### src/rtl/barrett_pkg.sv
// Shared types and constants for the Barrett reduction stage: FSM encoding,
// multiplier latency and the operand/product width helpers.
package barrett_pkg;

  typedef enum logic [3:0] {
    RST_FLUSH = 4'd0,
    IDLE      = 4'd1,
    MUL1      = 4'd2,
    WAIT1     = 4'd3,
    MUL2      = 4'd4,
    WAIT2     = 4'd5,
    SUB       = 4'd6,
    CORR1     = 4'd7,
    CORR2     = 4'd8,
    DONE      = 4'd9
  } state_t;

  localparam int MUL_LAT = 4;

  function automatic int w_plus1(input int w);
    return w + 1;
  endfunction

  function automatic int w_plus2(input int w);
    return w + 2;
  endfunction

  function automatic int prod_w(input int w);
    return 2 * w + 4;
  endfunction

endpackage

### src/rtl/karatsuba_mul.sv
// Four-stage pipelined Karatsuba multiplier (one level of splitting).
// Assumes A_WIDTH == B_WIDTH and even; o_done pulses MUL_LAT cycles after i_start.
module karatsuba_mul #(
  parameter int A_WIDTH = 34,
  parameter int B_WIDTH = 34
) (
  input  logic                         i_clk,
  input  logic                         i_rst,
  input  logic                         i_start,
  input  logic [A_WIDTH-1:0]           i_a,
  input  logic [B_WIDTH-1:0]           i_b,
  output logic [A_WIDTH+B_WIDTH-1:0]   o_p,
  output logic                         o_done
);

  localparam int H  = A_WIDTH / 2;
  localparam int S  = H + 1;
  localparam int P2 = 2 * H;
  localparam int ZW = 2 * H + 2;
  localparam int PW = A_WIDTH + B_WIDTH;

  logic [H-1:0]  a1, a0, b1, b0;
  logic [S-1:0]  as, bs;
  logic [P2-1:0] z2_2, z0_2, z2_3, z0_3;
  logic [ZW-1:0] zm_2, z1_3;
  logic [PW-1:0] p_4;
  logic          v1, v2, v3, v4;

  // Only the valid chain is reset; data registers just follow it.
  always_ff @(posedge i_clk) begin
    if (i_rst) begin
      v1 <= 1'b0;
      v2 <= 1'b0;
      v3 <= 1'b0;
      v4 <= 1'b0;
    end else begin
      v1 <= i_start;
      v2 <= v1;
      v3 <= v2;
      v4 <= v3;
    end
  end

  always_ff @(posedge i_clk) begin
    a1   <= i_a[A_WIDTH-1:H];
    a0   <= i_a[H-1:0];
    b1   <= i_b[B_WIDTH-1:H];
    b0   <= i_b[H-1:0];
    as   <= S'(i_a[A_WIDTH-1:H]) + S'(i_a[H-1:0]);
    bs   <= S'(i_b[B_WIDTH-1:H]) + S'(i_b[H-1:0]);
    z2_2 <= P2'(a1) * P2'(b1);
    z0_2 <= P2'(a0) * P2'(b0);
    zm_2 <= ZW'(as) * ZW'(bs);
    z1_3 <= zm_2 - ZW'(z2_2) - ZW'(z0_2);
    z2_3 <= z2_2;
    z0_3 <= z0_2;
    p_4  <= {z2_3, z0_3} + (PW'(z1_3) << H);
  end

  assign o_p    = p_4;
  assign o_done = v4;

endmodule

### src/rtl/barrett_reduce.sv
// Sequential Barrett reduction of a 2W-bit value mod Q on one shared multiplier.
// Define BARRETT_REDUCE_FAST_CORR_EN for a single-cycle three-way correction.
module barrett_reduce
  import barrett_pkg::*;
#(
  parameter int               WIDTH = 32,
  parameter logic [WIDTH-1:0] Q     = 32'hFFFFFFFB,
  parameter logic [WIDTH:0]   MU    = 33'h1_00000005
) (
  input  logic                 i_clk,
  input  logic                 i_rst,
  input  logic                 i_start,
  input  logic [2*WIDTH-1:0]   i_x,
  output logic                 o_busy,
  output logic                 o_done,
  output logic [WIDTH-1:0]     o_r,
  output logic [3:0]           o_state
);

  localparam int W1 = w_plus1(WIDTH);
  localparam int W2 = w_plus2(WIDTH);
  localparam int PW = prod_w(WIDTH);
  localparam logic [2:0] FLUSH_LAST = 3'(MUL_LAT - 1);

  // Handshake: i_start is accepted only in a cycle where o_busy is low; o_done
  // pulses for one cycle with o_r valid, and o_r holds until the next o_done.
  state_t            state, state_n;
  logic [2:0]        flush_cnt;
  logic [2*WIDTH-1:0] x;
  logic [W1-1:0]     q;
  logic [W2-1:0]     qq, r, corr_r;
  logic [WIDTH-1:0]  r_out;

  logic              mul_start, mul_done;
  logic [W2-1:0]     mul_a, mul_b;
  logic [PW-1:0]     mul_p;

  logic [W2-1:0]     q_ext;
  logic [W2:0]       d1;

  karatsuba_mul #(
    .A_WIDTH (W2),
    .B_WIDTH (W2)
  ) u_mul (
    .i_clk   (i_clk),
    .i_rst   (i_rst),
    .i_start (mul_start),
    .i_a     (mul_a),
    .i_b     (mul_b),
    .o_p     (mul_p),
    .o_done  (mul_done)
  );

  assign q_ext = W2'(Q);
  assign d1    = {1'b0, r} - {1'b0, q_ext};

  // r is kept W+2 bits wide so the whole [0, 3Q) range of the estimate fits.
`ifdef BARRETT_REDUCE_FAST_CORR_EN
  logic [W2:0] d2;
  assign d2 = {1'b0, r} - {1'b0, q_ext << 1};
  always_comb begin
    corr_r = r;
    if (!d2[W2])      corr_r = d2[W2-1:0];
    else if (!d1[W2]) corr_r = d1[W2-1:0];
  end
`else
  always_comb begin
    corr_r = r;
    if (!d1[W2]) corr_r = d1[W2-1:0];
  end
`endif

  always_comb begin
    state_n   = state;
    mul_start = 1'b0;
    mul_a     = '0;
    mul_b     = '0;
    case (state)
      RST_FLUSH: if (flush_cnt == FLUSH_LAST) state_n = IDLE;
      IDLE:      if (i_start) state_n = MUL1;
      MUL1: begin
        mul_start = 1'b1;
        mul_a     = W2'(x[2*WIDTH-1:WIDTH-1]);
        mul_b     = W2'(MU);
        state_n   = WAIT1;
      end
      WAIT1:     if (mul_done) state_n = MUL2;
      MUL2: begin
        mul_start = 1'b1;
        mul_a     = W2'(q);
        mul_b     = q_ext;
        state_n   = WAIT2;
      end
      WAIT2:     if (mul_done) state_n = SUB;
      SUB:       state_n = CORR1;
`ifdef BARRETT_REDUCE_FAST_CORR_EN
      CORR1:     state_n = DONE;
`else
      CORR1:     state_n = CORR2;
`endif
      CORR2:     state_n = DONE;
      DONE:      state_n = IDLE;
      default:   state_n = RST_FLUSH;
    endcase
  end

  always_ff @(posedge i_clk) begin
    if (i_rst) begin
      state     <= RST_FLUSH;
      flush_cnt <= '0;
      x         <= '0;
      q         <= '0;
      qq        <= '0;
      r         <= '0;
      r_out     <= '0;
    end else begin
      state <= state_n;
      case (state)
        RST_FLUSH: flush_cnt <= flush_cnt + 3'd1;
        IDLE:      if (i_start) x <= i_x;
        WAIT1:     if (mul_done) q <= W1'(mul_p >> W1);
        WAIT2:     if (mul_done) qq <= W2'(mul_p);
        SUB:       r <= x[W2-1:0] - qq;
        CORR1: begin
          r <= corr_r;
`ifdef BARRETT_REDUCE_FAST_CORR_EN
          r_out <= corr_r[WIDTH-1:0];
`endif
        end
        CORR2: begin
          r     <= corr_r;
          r_out <= corr_r[WIDTH-1:0];
        end
        default: ;
      endcase
    end
  end

  assign o_busy  = (state != IDLE);
  assign o_done  = (state == DONE);
  assign o_r     = r_out;
  assign o_state = state;

endmodule

### config.mk
export PLATFORM = ihp-sg13g2
export DESIGN_NAME = barrett_reduce
export DESIGN_NICKNAME = d
export VERILOG_FILES = /design/src/rtl/barrett_pkg.sv /design/src/rtl/karatsuba_mul.sv /design/src/rtl/barrett_reduce.sv
export SDC_FILE = /design/constraint.sdc
export NUM_CORES = 2
export LEC_CHECK = 0
export ABC_AREA = 1
export BUFFER_PORTS_ARGS = -buffer_cell sg13g2_buf_4
export CELL_PAD_IN_SITES_DETAIL_PLACEMENT = 0
export CELL_PAD_IN_SITES_GLOBAL_PLACEMENT = 2
export CORE_MARGIN = 25
export CORE_UTILIZATION = 37
export CTS_CLUSTER_DIAMETER = 150
export CTS_CLUSTER_SIZE = 6
export DETAILED_ROUTE_END_ITERATION = 12
export PLACE_DENSITY = 0.9
export SLEW_MARGIN = 25
export SYNTH_ARGS = -nofsm -noshare
export SYNTH_HDL_FRONTEND = slang
export SYNTH_HIERARCHICAL = 1
export SYNTH_SLANG_ARGS = --single-unit
### constraint.sdc
create_clock -name i_clk -period 4.3 [get_ports i_clk]
set_clock_uncertainty 0.2 [all_clocks]
set_input_delay 0.645 -clock i_clk [delete_from_list [all_inputs] [get_ports i_clk]]
set_output_delay 0.645 -clock i_clk [all_outputs]
set_load 0.02 [all_outputs]
### ihp-sg13g2_excerpts/config.mk
# Some lines of ihp-sg13g2/config.mk
# A value set with ?= is a default, which the design's own settings replace.
export DONT_USE_CELLS += \
sg13g2_lgcp_1 \
sg13g2_sighold \
sg13g2_slgcp_1 \
sg13g2_dfrbp_2
export MIN_ROUTING_LAYER    ?= Metal2
export MAX_ROUTING_LAYER    ?= Metal5
### ihp-sg13g2_excerpts/tech.lef
# Some lines of ihp-sg13g2/lef/sg13g2_tech.lef
LAYER Metal1
  TYPE ROUTING ;
  DIRECTION HORIZONTAL ;
  PITCH 0.42 ;
  WIDTH 0.16 ;
END Metal1
LAYER Metal2
  TYPE ROUTING ;
  DIRECTION VERTICAL ;
  PITCH 0.48 ;
  WIDTH 0.20 ;
END Metal2
LAYER Metal3
  TYPE ROUTING ;
  DIRECTION HORIZONTAL ;
  PITCH 0.42 ;
  WIDTH 0.20 ;
END Metal3
LAYER Metal4
  TYPE ROUTING ;
  DIRECTION VERTICAL ;
  PITCH 0.48 ;
  WIDTH 0.20 ;
END Metal4
LAYER Metal5
  TYPE ROUTING ;
  DIRECTION HORIZONTAL ;
  PITCH 0.42 ;
  WIDTH 0.20 ;
END Metal5
# Some lines of ihp-sg13g2/lef/sg13g2_stdcell.lef
SITE CoreSite
  CLASS CORE ;
  SIZE 0.48 BY 3.78 ;
END CoreSite
### ihp-sg13g2_excerpts/setRC.tcl
# Some lines of ihp-sg13g2/setRC.tcl
# Resistance in kohm and capacitance in pF, per um of wire. Final timing uses extracted values instead.
set_layer_rc -layer Metal2 -resistance 2.53519E-03 -capacitance 1.69121E-04
set_layer_rc -layer Metal3 -resistance 1.54329E-03 -capacitance 1.82832E-04
set_layer_rc -layer Metal4 -resistance 6.31424E-04 -capacitance 1.66454E-04
set_layer_rc -layer Metal5 -resistance 6.84051E-04 -capacitance 8.57431E-05
set_wire_rc -signal -resistance 2.07259E-03 -capacitance 1.73072E-04
set_wire_rc -clock -resistance 2.48603E-03 -capacitance 1.44812E-04
### ihp-sg13g2_excerpts/cells.lib
/* Parts of the Liberty data used for synthesis and timing (excerpt, values as in the source).
   Cells: for some kinds of gate, the type with the most total area after synthesis. It also covers
   part of the worst setup path after layout. Delay tables are given for some arcs of that path. Of
   an arc's conditions, only those that set its delay on the path are kept. The other tables are
   samples, cut to their first index points. Other cells, attributes and tables are omitted. */
/* ihp-sg13g2/lib/sg13g2_stdcell_typ_1p20V_25C.lib */
library (sg13g2_stdcell_typ_1p20V_25C) {
  delay_model : table_lookup;
  capacitive_load_unit (1,pf);
  leakage_power_unit : "1pW";
  time_unit : "1ns";
  voltage_unit : "1V";
  input_threshold_pct_fall : 50;
  input_threshold_pct_rise : 50;
  nom_temperature : 25;
  nom_voltage : 1.2;
  output_threshold_pct_fall : 50;
  output_threshold_pct_rise : 50;
  slew_lower_threshold_pct_fall : 20;
  slew_lower_threshold_pct_rise : 20;
  slew_upper_threshold_pct_fall : 80;
  slew_upper_threshold_pct_rise : 80;
  operating_conditions (sg13g2_stdcell_typ_1p20V_25C) {
    process : 1;
    temperature : 25;
    voltage : 1.2;
  }
  power_lut_template (POWER_7x7ds1) {
    variable_1 : input_transition_time;
    variable_2 : total_output_net_capacitance;
  }
  lu_table_template (TIMING_DELAY_7x7ds1) {
    variable_1 : input_net_transition;
    variable_2 : total_output_net_capacitance;
  }
  power_lut_template (passive_POWER_7x1ds1) {
    variable_1 : input_transition_time;
  }
  cell (sg13g2_a21oi_1) {
    area : 9.072;
    cell_leakage_power : 114.477;
    pin (Y) {
      direction : "output";
      function : "!((A1*A2)+B1)";
    }
    pin (A1) {
      direction : "input";
      capacitance : 0.00301392;
    }
    pin (A2) {
      direction : "input";
      capacitance : 0.00304949;
    }
    pin (B1) {
      direction : "input";
      capacitance : 0.00287829;
    }
  }
  cell (sg13g2_buf_8) {
    area : 23.5872;
    pin (X) {
      direction : "output";
      function : "A";
      timing () {
        related_pin : "A";
        timing_sense : positive_unate;
        timing_type : combinational;
        cell_rise (TIMING_DELAY_7x7ds1) {
          index_1 ("0.0186, 0.0966, 0.174, 0.3294, 0.6408, 1.263, 2.5074");
          index_2 ("0.001, 0.1872, 0.312, 0.5184, 0.864, 1.44, 2.4");
          values ( \
            "0.0558704, 0.128711, 0.172578, 0.244419, 0.365035, 0.565099, 0.898737", \
            "0.0936785, 0.167695, 0.211413, 0.283443, 0.403843, 0.604508, 0.938082", \
            "0.118276, 0.194256, 0.23788, 0.309986, 0.430223, 0.630608, 0.964049", \
            "0.153844, 0.234287, 0.277558, 0.348997, 0.468887, 0.668695, 1.00243", \
            "0.202884, 0.292883, 0.335451, 0.406911, 0.526009, 0.725633, 1.05896", \
            "0.269509, 0.377137, 0.419155, 0.489546, 0.608051, 0.806617, 1.13888", \
            "0.359444, 0.487487, 0.536873, 0.606497, 0.725066, 0.923544, 1.25452" \
          );
        }
      }
    }
    pin (A) {
      direction : "input";
      capacitance : 0.00856578;
    }
  }
  cell (sg13g2_dfrbpq_1) {
    area : 48.9888;
    cell_leakage_power : 510.516;
    pin (Q) {
      direction : "output";
      function : "IQ";
    }
    pin (CLK) {
      direction : "input";
      capacitance : 0.00276968;
      internal_power () {
        rise_power (passive_POWER_7x1ds1) {
          index_1 ("0.0186, 0.0966");
          values ( \
            "0.0110468, 0.0106605" \
          );
        }
      }
    }
    pin (D) {
      direction : "input";
      capacitance : 0.00141962;
    }
    pin (RESET_B) {
      direction : "input";
      capacitance : 0.00508666;
    }
    ff (IQ,IQN) {
      clear : "RESET_B'";
      clocked_on : "CLK";
      next_state : "D";
    }
  }
  cell (sg13g2_nand2_1) {
    area : 7.2576;
    cell_leakage_power : 81.2456;
    pin (Y) {
      direction : "output";
      function : "!(A*B)";
    }
    pin (A) {
      direction : "input";
      capacitance : 0.00288593;
    }
    pin (B) {
      direction : "input";
      capacitance : 0.00297812;
    }
  }
  cell (sg13g2_nand2_2) {
    area : 10.8864;
    pin (Y) {
      direction : "output";
      function : "!(A*B)";
      timing () {
        related_pin : "A";
        timing_sense : negative_unate;
        timing_type : combinational;
        cell_fall (TIMING_DELAY_7x7ds1) {
          index_1 ("0.0186, 0.0966, 0.174, 0.3294, 0.6408, 1.263, 2.5074");
          index_2 ("0.001, 0.0468, 0.078, 0.1296, 0.216, 0.36, 0.6");
          values ( \
            "0.027759, 0.128487, 0.194985, 0.3049, 0.488909, 0.795165, 1.30555", \
            "0.0486642, 0.169885, 0.237191, 0.347275, 0.531201, 0.837848, 1.34838", \
            "0.0604594, 0.205843, 0.277278, 0.388975, 0.572965, 0.879277, 1.39052", \
            "0.0763355, 0.262417, 0.345925, 0.467489, 0.655471, 0.962134, 1.4726", \
            "0.099341, 0.346731, 0.452737, 0.598365, 0.809961, 1.12933, 1.64114", \
            "0.131764, 0.467953, 0.607116, 0.796369, 1.05556, 1.42464, 1.97195", \
            "0.178595, 0.631576, 0.82412, 1.07624, 1.41814, 1.88283, 2.53313" \
          );
        }
      }
    }
    pin (A) {
      direction : "input";
      capacitance : 0.00559162;
    }
    pin (B) {
      direction : "input";
      capacitance : 0.00571313;
    }
  }
  cell (sg13g2_xnor2_1) {
    area : 14.5152;
    cell_leakage_power : 194.767;
    pin (Y) {
      direction : "output";
      function : "!(A^B)";
      timing () {
        related_pin : "B";
        timing_sense : positive_unate;
        timing_type : combinational;
        when : "A";
        cell_fall (TIMING_DELAY_7x7ds1) {
          index_1 ("0.0186, 0.0966, 0.174, 0.3294, 0.6408, 1.263, 2.5074");
          index_2 ("0.001, 0.0234, 0.039, 0.0648, 0.108, 0.18, 0.3");
          values ( \
            "0.0719399, 0.16319, 0.226812, 0.332832, 0.510714, 0.807499, 1.30246", \
            "0.103958, 0.197621, 0.261463, 0.36738, 0.544958, 0.841922, 1.3369", \
            "0.124748, 0.219568, 0.283388, 0.389361, 0.566959, 0.863857, 1.35867", \
            "0.154555, 0.252014, 0.315671, 0.421833, 0.598694, 0.895938, 1.39053", \
            "0.19492, 0.296388, 0.360298, 0.466335, 0.643191, 0.939194, 1.43381", \
            "0.244924, 0.354675, 0.419307, 0.524735, 0.701758, 0.997893, 1.49123", \
            "0.304219, 0.432399, 0.497355, 0.60497, 0.782212, 1.07803, 1.5721" \
          );
        }
      }
      internal_power () {
        related_pin : "B";
        rise_power (POWER_7x7ds1) {
          index_1 ("0.0186, 0.0966");
          index_2 ("0.001, 0.0234, 0.039");
          values ( \
            "0.00795466, 0.0079216, 0.00774113", \
            "0.00761747, 0.00777512, 0.00773681" \
          );
        }
      }
    }
    pin (A) {
      direction : "input";
      capacitance : 0.00562179;
    }
    pin (B) {
      direction : "input";
      capacitance : 0.00508831;
    }
  }
}
# ---- Use of the excerpt's cells after synthesis
# cell_type count area_um2
set synth_cells_by_type {}
lappend synth_cells_by_type {dfrbpq_1 588 28805.4}
lappend synth_cells_by_type {xnor2_1 923 13397.5}
lappend synth_cells_by_type {nand2_1 1672 12134.7}
lappend synth_cells_by_type {a21oi_1 773 7012.7}
lappend synth_cells_by_type {nand2_2 308 3353.0}
lappend synth_cells_by_type {buf_8 54 1273.7}
lappend synth_cells_by_type {{types not in the excerpt (34)} 4543 43168.0}
lappend synth_cells_by_type {{all cells} 8861 109145.0}

# ---- Worst setup path after layout, arc by arc
# Loads are pin plus wire capacitance. Wire resistance can move a delay away from a plain table lookup.
dict set report layout_launch {
  path_kind {reg-to-reg}
  launch_clock_arrival_ns 0.3754
}
# cell_type pins edge_in_out input_wire_delay_ns in_slew_ns load_cap_pF cell_delay_ns out_arrival_ns
set layout_arcs {}
lappend layout_arcs {dfrbpq_2 CLK->Q rise->rise 0.0000 0.0233 0.0540 0.2507 0.6261}
lappend layout_arcs {buf_8 A->X rise->rise 0.0022 0.1163 0.0506 0.1195 0.7478}
lappend layout_arcs {nand2_2 A->Y rise->fall 0.0013 0.0408 0.0129 0.0613 0.8104}
lappend layout_arcs {xor2_1 B->X fall->rise 0.0001 0.0596 0.0110 0.1250 0.9355}
lappend layout_arcs {xnor2_1 A->Y rise->rise 0.0001 0.1167 0.0099 0.1417 1.0773}
lappend layout_arcs {xnor2_1 A->Y rise->rise 0.0001 0.1135 0.0128 0.1589 1.2364}
lappend layout_arcs {xnor2_1 A->Y rise->rise 0.0001 0.1388 0.0103 0.1502 1.3867}
lappend layout_arcs {xor2_1 A->X rise->rise 0.0001 0.1219 0.0120 0.1823 1.5691}
lappend layout_arcs {xor2_1 B->X rise->rise 0.0002 0.1280 0.0093 0.1632 1.7325}
lappend layout_arcs {xor2_1 A->X rise->rise 0.0001 0.1062 0.0141 0.1895 1.9221}
lappend layout_arcs {xor2_1 B->X rise->rise 0.0002 0.1428 0.0161 0.2067 2.1291}
lappend layout_arcs {xor2_1 B->X rise->rise 0.0004 0.1601 0.0094 0.1725 2.3020}
lappend layout_arcs {{(+12 left out)} - - - - - - -}
lappend layout_arcs {buf_1 A->X fall->fall 0.0000 0.0210 0.0066 0.0675 3.4987}
lappend layout_arcs {buf_1 A->X fall->fall 0.0001 0.0297 0.0046 0.0664 3.5652}
lappend layout_arcs {buf_1 A->X fall->fall 0.0000 0.0244 0.0045 0.0638 3.6290}
lappend layout_arcs {buf_1 A->X fall->fall 0.0000 0.0239 0.0043 0.0630 3.6921}
lappend layout_arcs {buf_1 A->X fall->fall 0.0000 0.0233 0.0038 0.0615 3.7537}
lappend layout_arcs {buf_1 A->X fall->fall 0.0000 0.0219 0.0029 0.0588 3.8125}
lappend layout_arcs {buf_1 A->X fall->fall 0.0000 0.0195 0.0041 0.0606 3.8732}
lappend layout_arcs {buf_1 A->X fall->fall 0.0000 0.0226 0.0054 0.0651 3.9383}
lappend layout_arcs {buf_1 A->X fall->fall 0.0000 0.0262 0.0050 0.0656 4.0040}
lappend layout_arcs {buf_1 A->X fall->fall 0.0000 0.0252 0.0027 0.0596 4.0637}
lappend layout_arcs {buf_1 A->X fall->fall 0.0000 0.0191 0.0063 0.0658 4.1295}
lappend layout_arcs {xnor2_1 B->Y fall->fall 0.0000 0.0286 0.0027 0.0830 4.2126}
dict set report layout_path_end {
  t_arrival_ns 4.2126
  required_ns 4.3438
  slack_ns 0.1312
}

==> run summary <==
• delay of the slowest critical-path stage: 0.25 ns
• areal power density over the cells: 177 mW/mm²
• pins over their fanout limit: 1
• maximum net fanout on the critical path: 8
• cell type group with the largest total delay on the critical path: XOR/XNOR gates
• violated checks: hold timing, fanout limit
• drt total wl: 217 mm
• number of H-tree levels: 4
• number of endpoints with negative hold slack in the final report: 4
• area overhead of the layout relative to synthesis: 11.2%
• Cell Area, Synth: 0.109 mm²
• vertical die dimension: 593 µm
• router iterations before antenna repair: 5
• MaxCap Viol Count: 0
• number of DRC violations after detailed routing: 0
• overall fraction of global-route tracks in use: 0.0771
• maximum number of pins on one net before global-route repair: 17
• standard-cell row count: 143
• cell with the largest stage delay on the worst path: dfrbpq_2
• WL/cell: 21.7 µm
• count of final setup violators: 0
• violation count after the first detailed-route iteration: 2169
• RSZ-0062 raised after global routing: yes
• Combinational Power Share: 0.267
• leading cell type in the layout, fill and taps excluded: nand2_1
• startpoint kind of the worst setup timing path: flop
• switching part of the total power: 0.278
• fill cell count: 18800
• final net count: 10000
• remaining max-slew budget at the tightest pin: 0.652
• YS warnings: 4
• post-layout total power: 0.0214 W
• Tap Cells: 0
• CTS Buf Count: 118
• timing-limited maximum frequency: 240 MHz
• total Metal3 wirelength after detailed routing: 90.2 mm
• number of I/O pins: 105
• Leak: 11300 nW
• via count of the first global-routing pass: 51700
• worst slew pin tran: 0.873 ns
• Final Wtd Congestion: 0.496
• internal cell power: 0.0155 W
• global-route wire length before repair: 332 mm
• number of port buffers: 104
• Routed Metal4 length: 5.75 mm
• detailed-placement wirelength estimate: 183 mm
• fraction of layout instances using a drive strength above 1: 0.0929
• ratio of routed vias to standard cells: 5.34
• CTS tree: done
• post-layout minimum cycle time: 4.17 ns
• top library cells by usage in the layout, fill and taps aside: nand2_1, xnor2_1, inv_1, xor2_1, a21oi_1
• Most Frequent Cell on Critical Path: buf_1
• starting utilization of the core area: 0.372
• worst-case vdd ir drop: 8.66 mV
• antenna violation net count after detailed routing: 0
• Hold WC Path Type: flop to flop
• register clock-pin slew on the reported worst setup and hold paths: 0.02 ns
• outcome: finished with violations
• cell count after placement: 9588
• ratio of final minimum period to clock period: 0.969
• root buffer selected by CTS: buf_16
• die area: 0.351 mm²
• Design Area, Final: 0.121 mm²
• dpl cell area: 0.112 mm²
• category of the most critical setup path: flop to flop
• Worst Path Required: 4.34 ns
• Highest Signal Layer: Metal5
• Synth Area per Inst: 12.3 µm²
• number of pins with negative max-slew slack in the final report: 0
• portion of total power attributed to the clock network: 0.297
• # clock sinks: 584
• number of antenna violations at the first check in global routing: 7
• source-to-sink clock delay at the later pin of the worst-skew pair: 0.38 ns
• P_sw: 0.00595 W
• DRT Metal2 WL: 121 mm
• horizontal die dimension: 593 µm
• via count: 53200
• number of buffers on the longest clock path: 3
• total congestion overflow: 0
• number of cells in the finished layout apart from fillers: 9960
• crit path capture type: flop
• final hold slack: -0.00420 ns
• number of instances in the synthesized netlist: 8852
• combined buffer and inverter count along the critical path: 15
• CP arrival: 4.21 ns
• part of the total power dissipated in sequential elements: 0.436
• Core Area: 0.293 mm²
-- layout make-up --
class,count,area [µm²],area share
inverters,955,5280,0.0436
repair buffers,764,7190,0.0594
tie cells,590,4280,0.0354
flip-flops and latches,584,28700,0.237
clock inverters,7,59.9,0.000495
diodes,3,16.3,0.000135
multi-input cells,6927,69700,0.575
clock buffers,130,5880,0.0485
-- worst register-to-register path, delay by kind of cell (launching register included) --
kind                      cells  stage delay, ns
xor gates and xnor gates     12            1.93
buffers and inverters        15            1.04
and+or+nand+nor               7            0.56
DFF                           1            0.25
AOI/OAI and AO/OA             1            0.05
-- per-layer routing --
metal	up-vias	GRT usage
Metal1	29400	-
Metal2	23100	0.192
Metal3	723	0.122
Metal4	5	0.000941
Metal5	-	0
-- final timing paths --
check | start | endpoint | slack [ns] | depth (start not counted)
worst max-delay path | u_mul/a0[1] | u_mul/z0_2[19] | 0.13 | 35
worst max register to register | u_mul/a0[1] | u_mul/z0_2[19] | 0.13 | 35
worst min-delay path | u_mul/z0_3[12] | u_mul/o_p[12] | -0.004 | 0
worst min register to register | u_mul/z0_3[12] | u_mul/o_p[12] | -0.004 | 0
-- state kept, by name, summed over array words and instances, names as in the netlist, 3 cells and up --
name        count
u_mul/bs       18
qq             34
u_mul/z2_3     32
x              64
o_state         4
u_mul/z0_3     34
u_mul/a1       17
u_mul/z0_2     34
u_mul/z1_3     36
q              33
u_mul/as       18
u_mul/b1       17
u_mul/o_p      66
flush_cnt       3
r              34
u_mul/a0       17
u_mul/z2_2     34
o_r            32
u_mul/b0       17
u_mul/zm_2     36
-- per-stage QoR --
stage	setup WS (ns)	hold WS, ns	setup TNS [ns]	utilization
after floorplan	0.445	-0.0164	0	-
after global routing	-0.279	0.00333	-2.94	0.413
after CTS	0.00322	0.00225	0	0.405
after detailed placement	-0.0442	-0.0158	-0.110	0.384
final	0.131	-0.00420	0	0.413
after global placement	0.0662	-0.0154	0	0.384
-- power by group through the flow --
stage	Combinational (W)	Sequential [W]	Clock [W]
2_1_floorplan	0.00480	0.00906	0
3_3_place_gp	0.00548	0.00939	0
3_5_place_dp	0.00554	0.00940	0
4_1_cts	0.00558	0.00934	0.00642
5_1_grt	0.00641	0.00943	0.00664
6_report	0.00573	0.00933	0.00637
-- what timing repair did --
| item | in CTS | in global routing |
|---|---|---|
| setup buffers | 2 | 237 |
| pin swaps | 2 | 245 |
| hold buffers | 10 | 0 |
| endpoints found under the hold margin | 10 | 0 |
| setup endpoints to repair | 5 | 40 |
| gates cloned | 0 | 0 |
| gates resized for setup | 4 | 221 |
(Power assumes the default switching activity.)
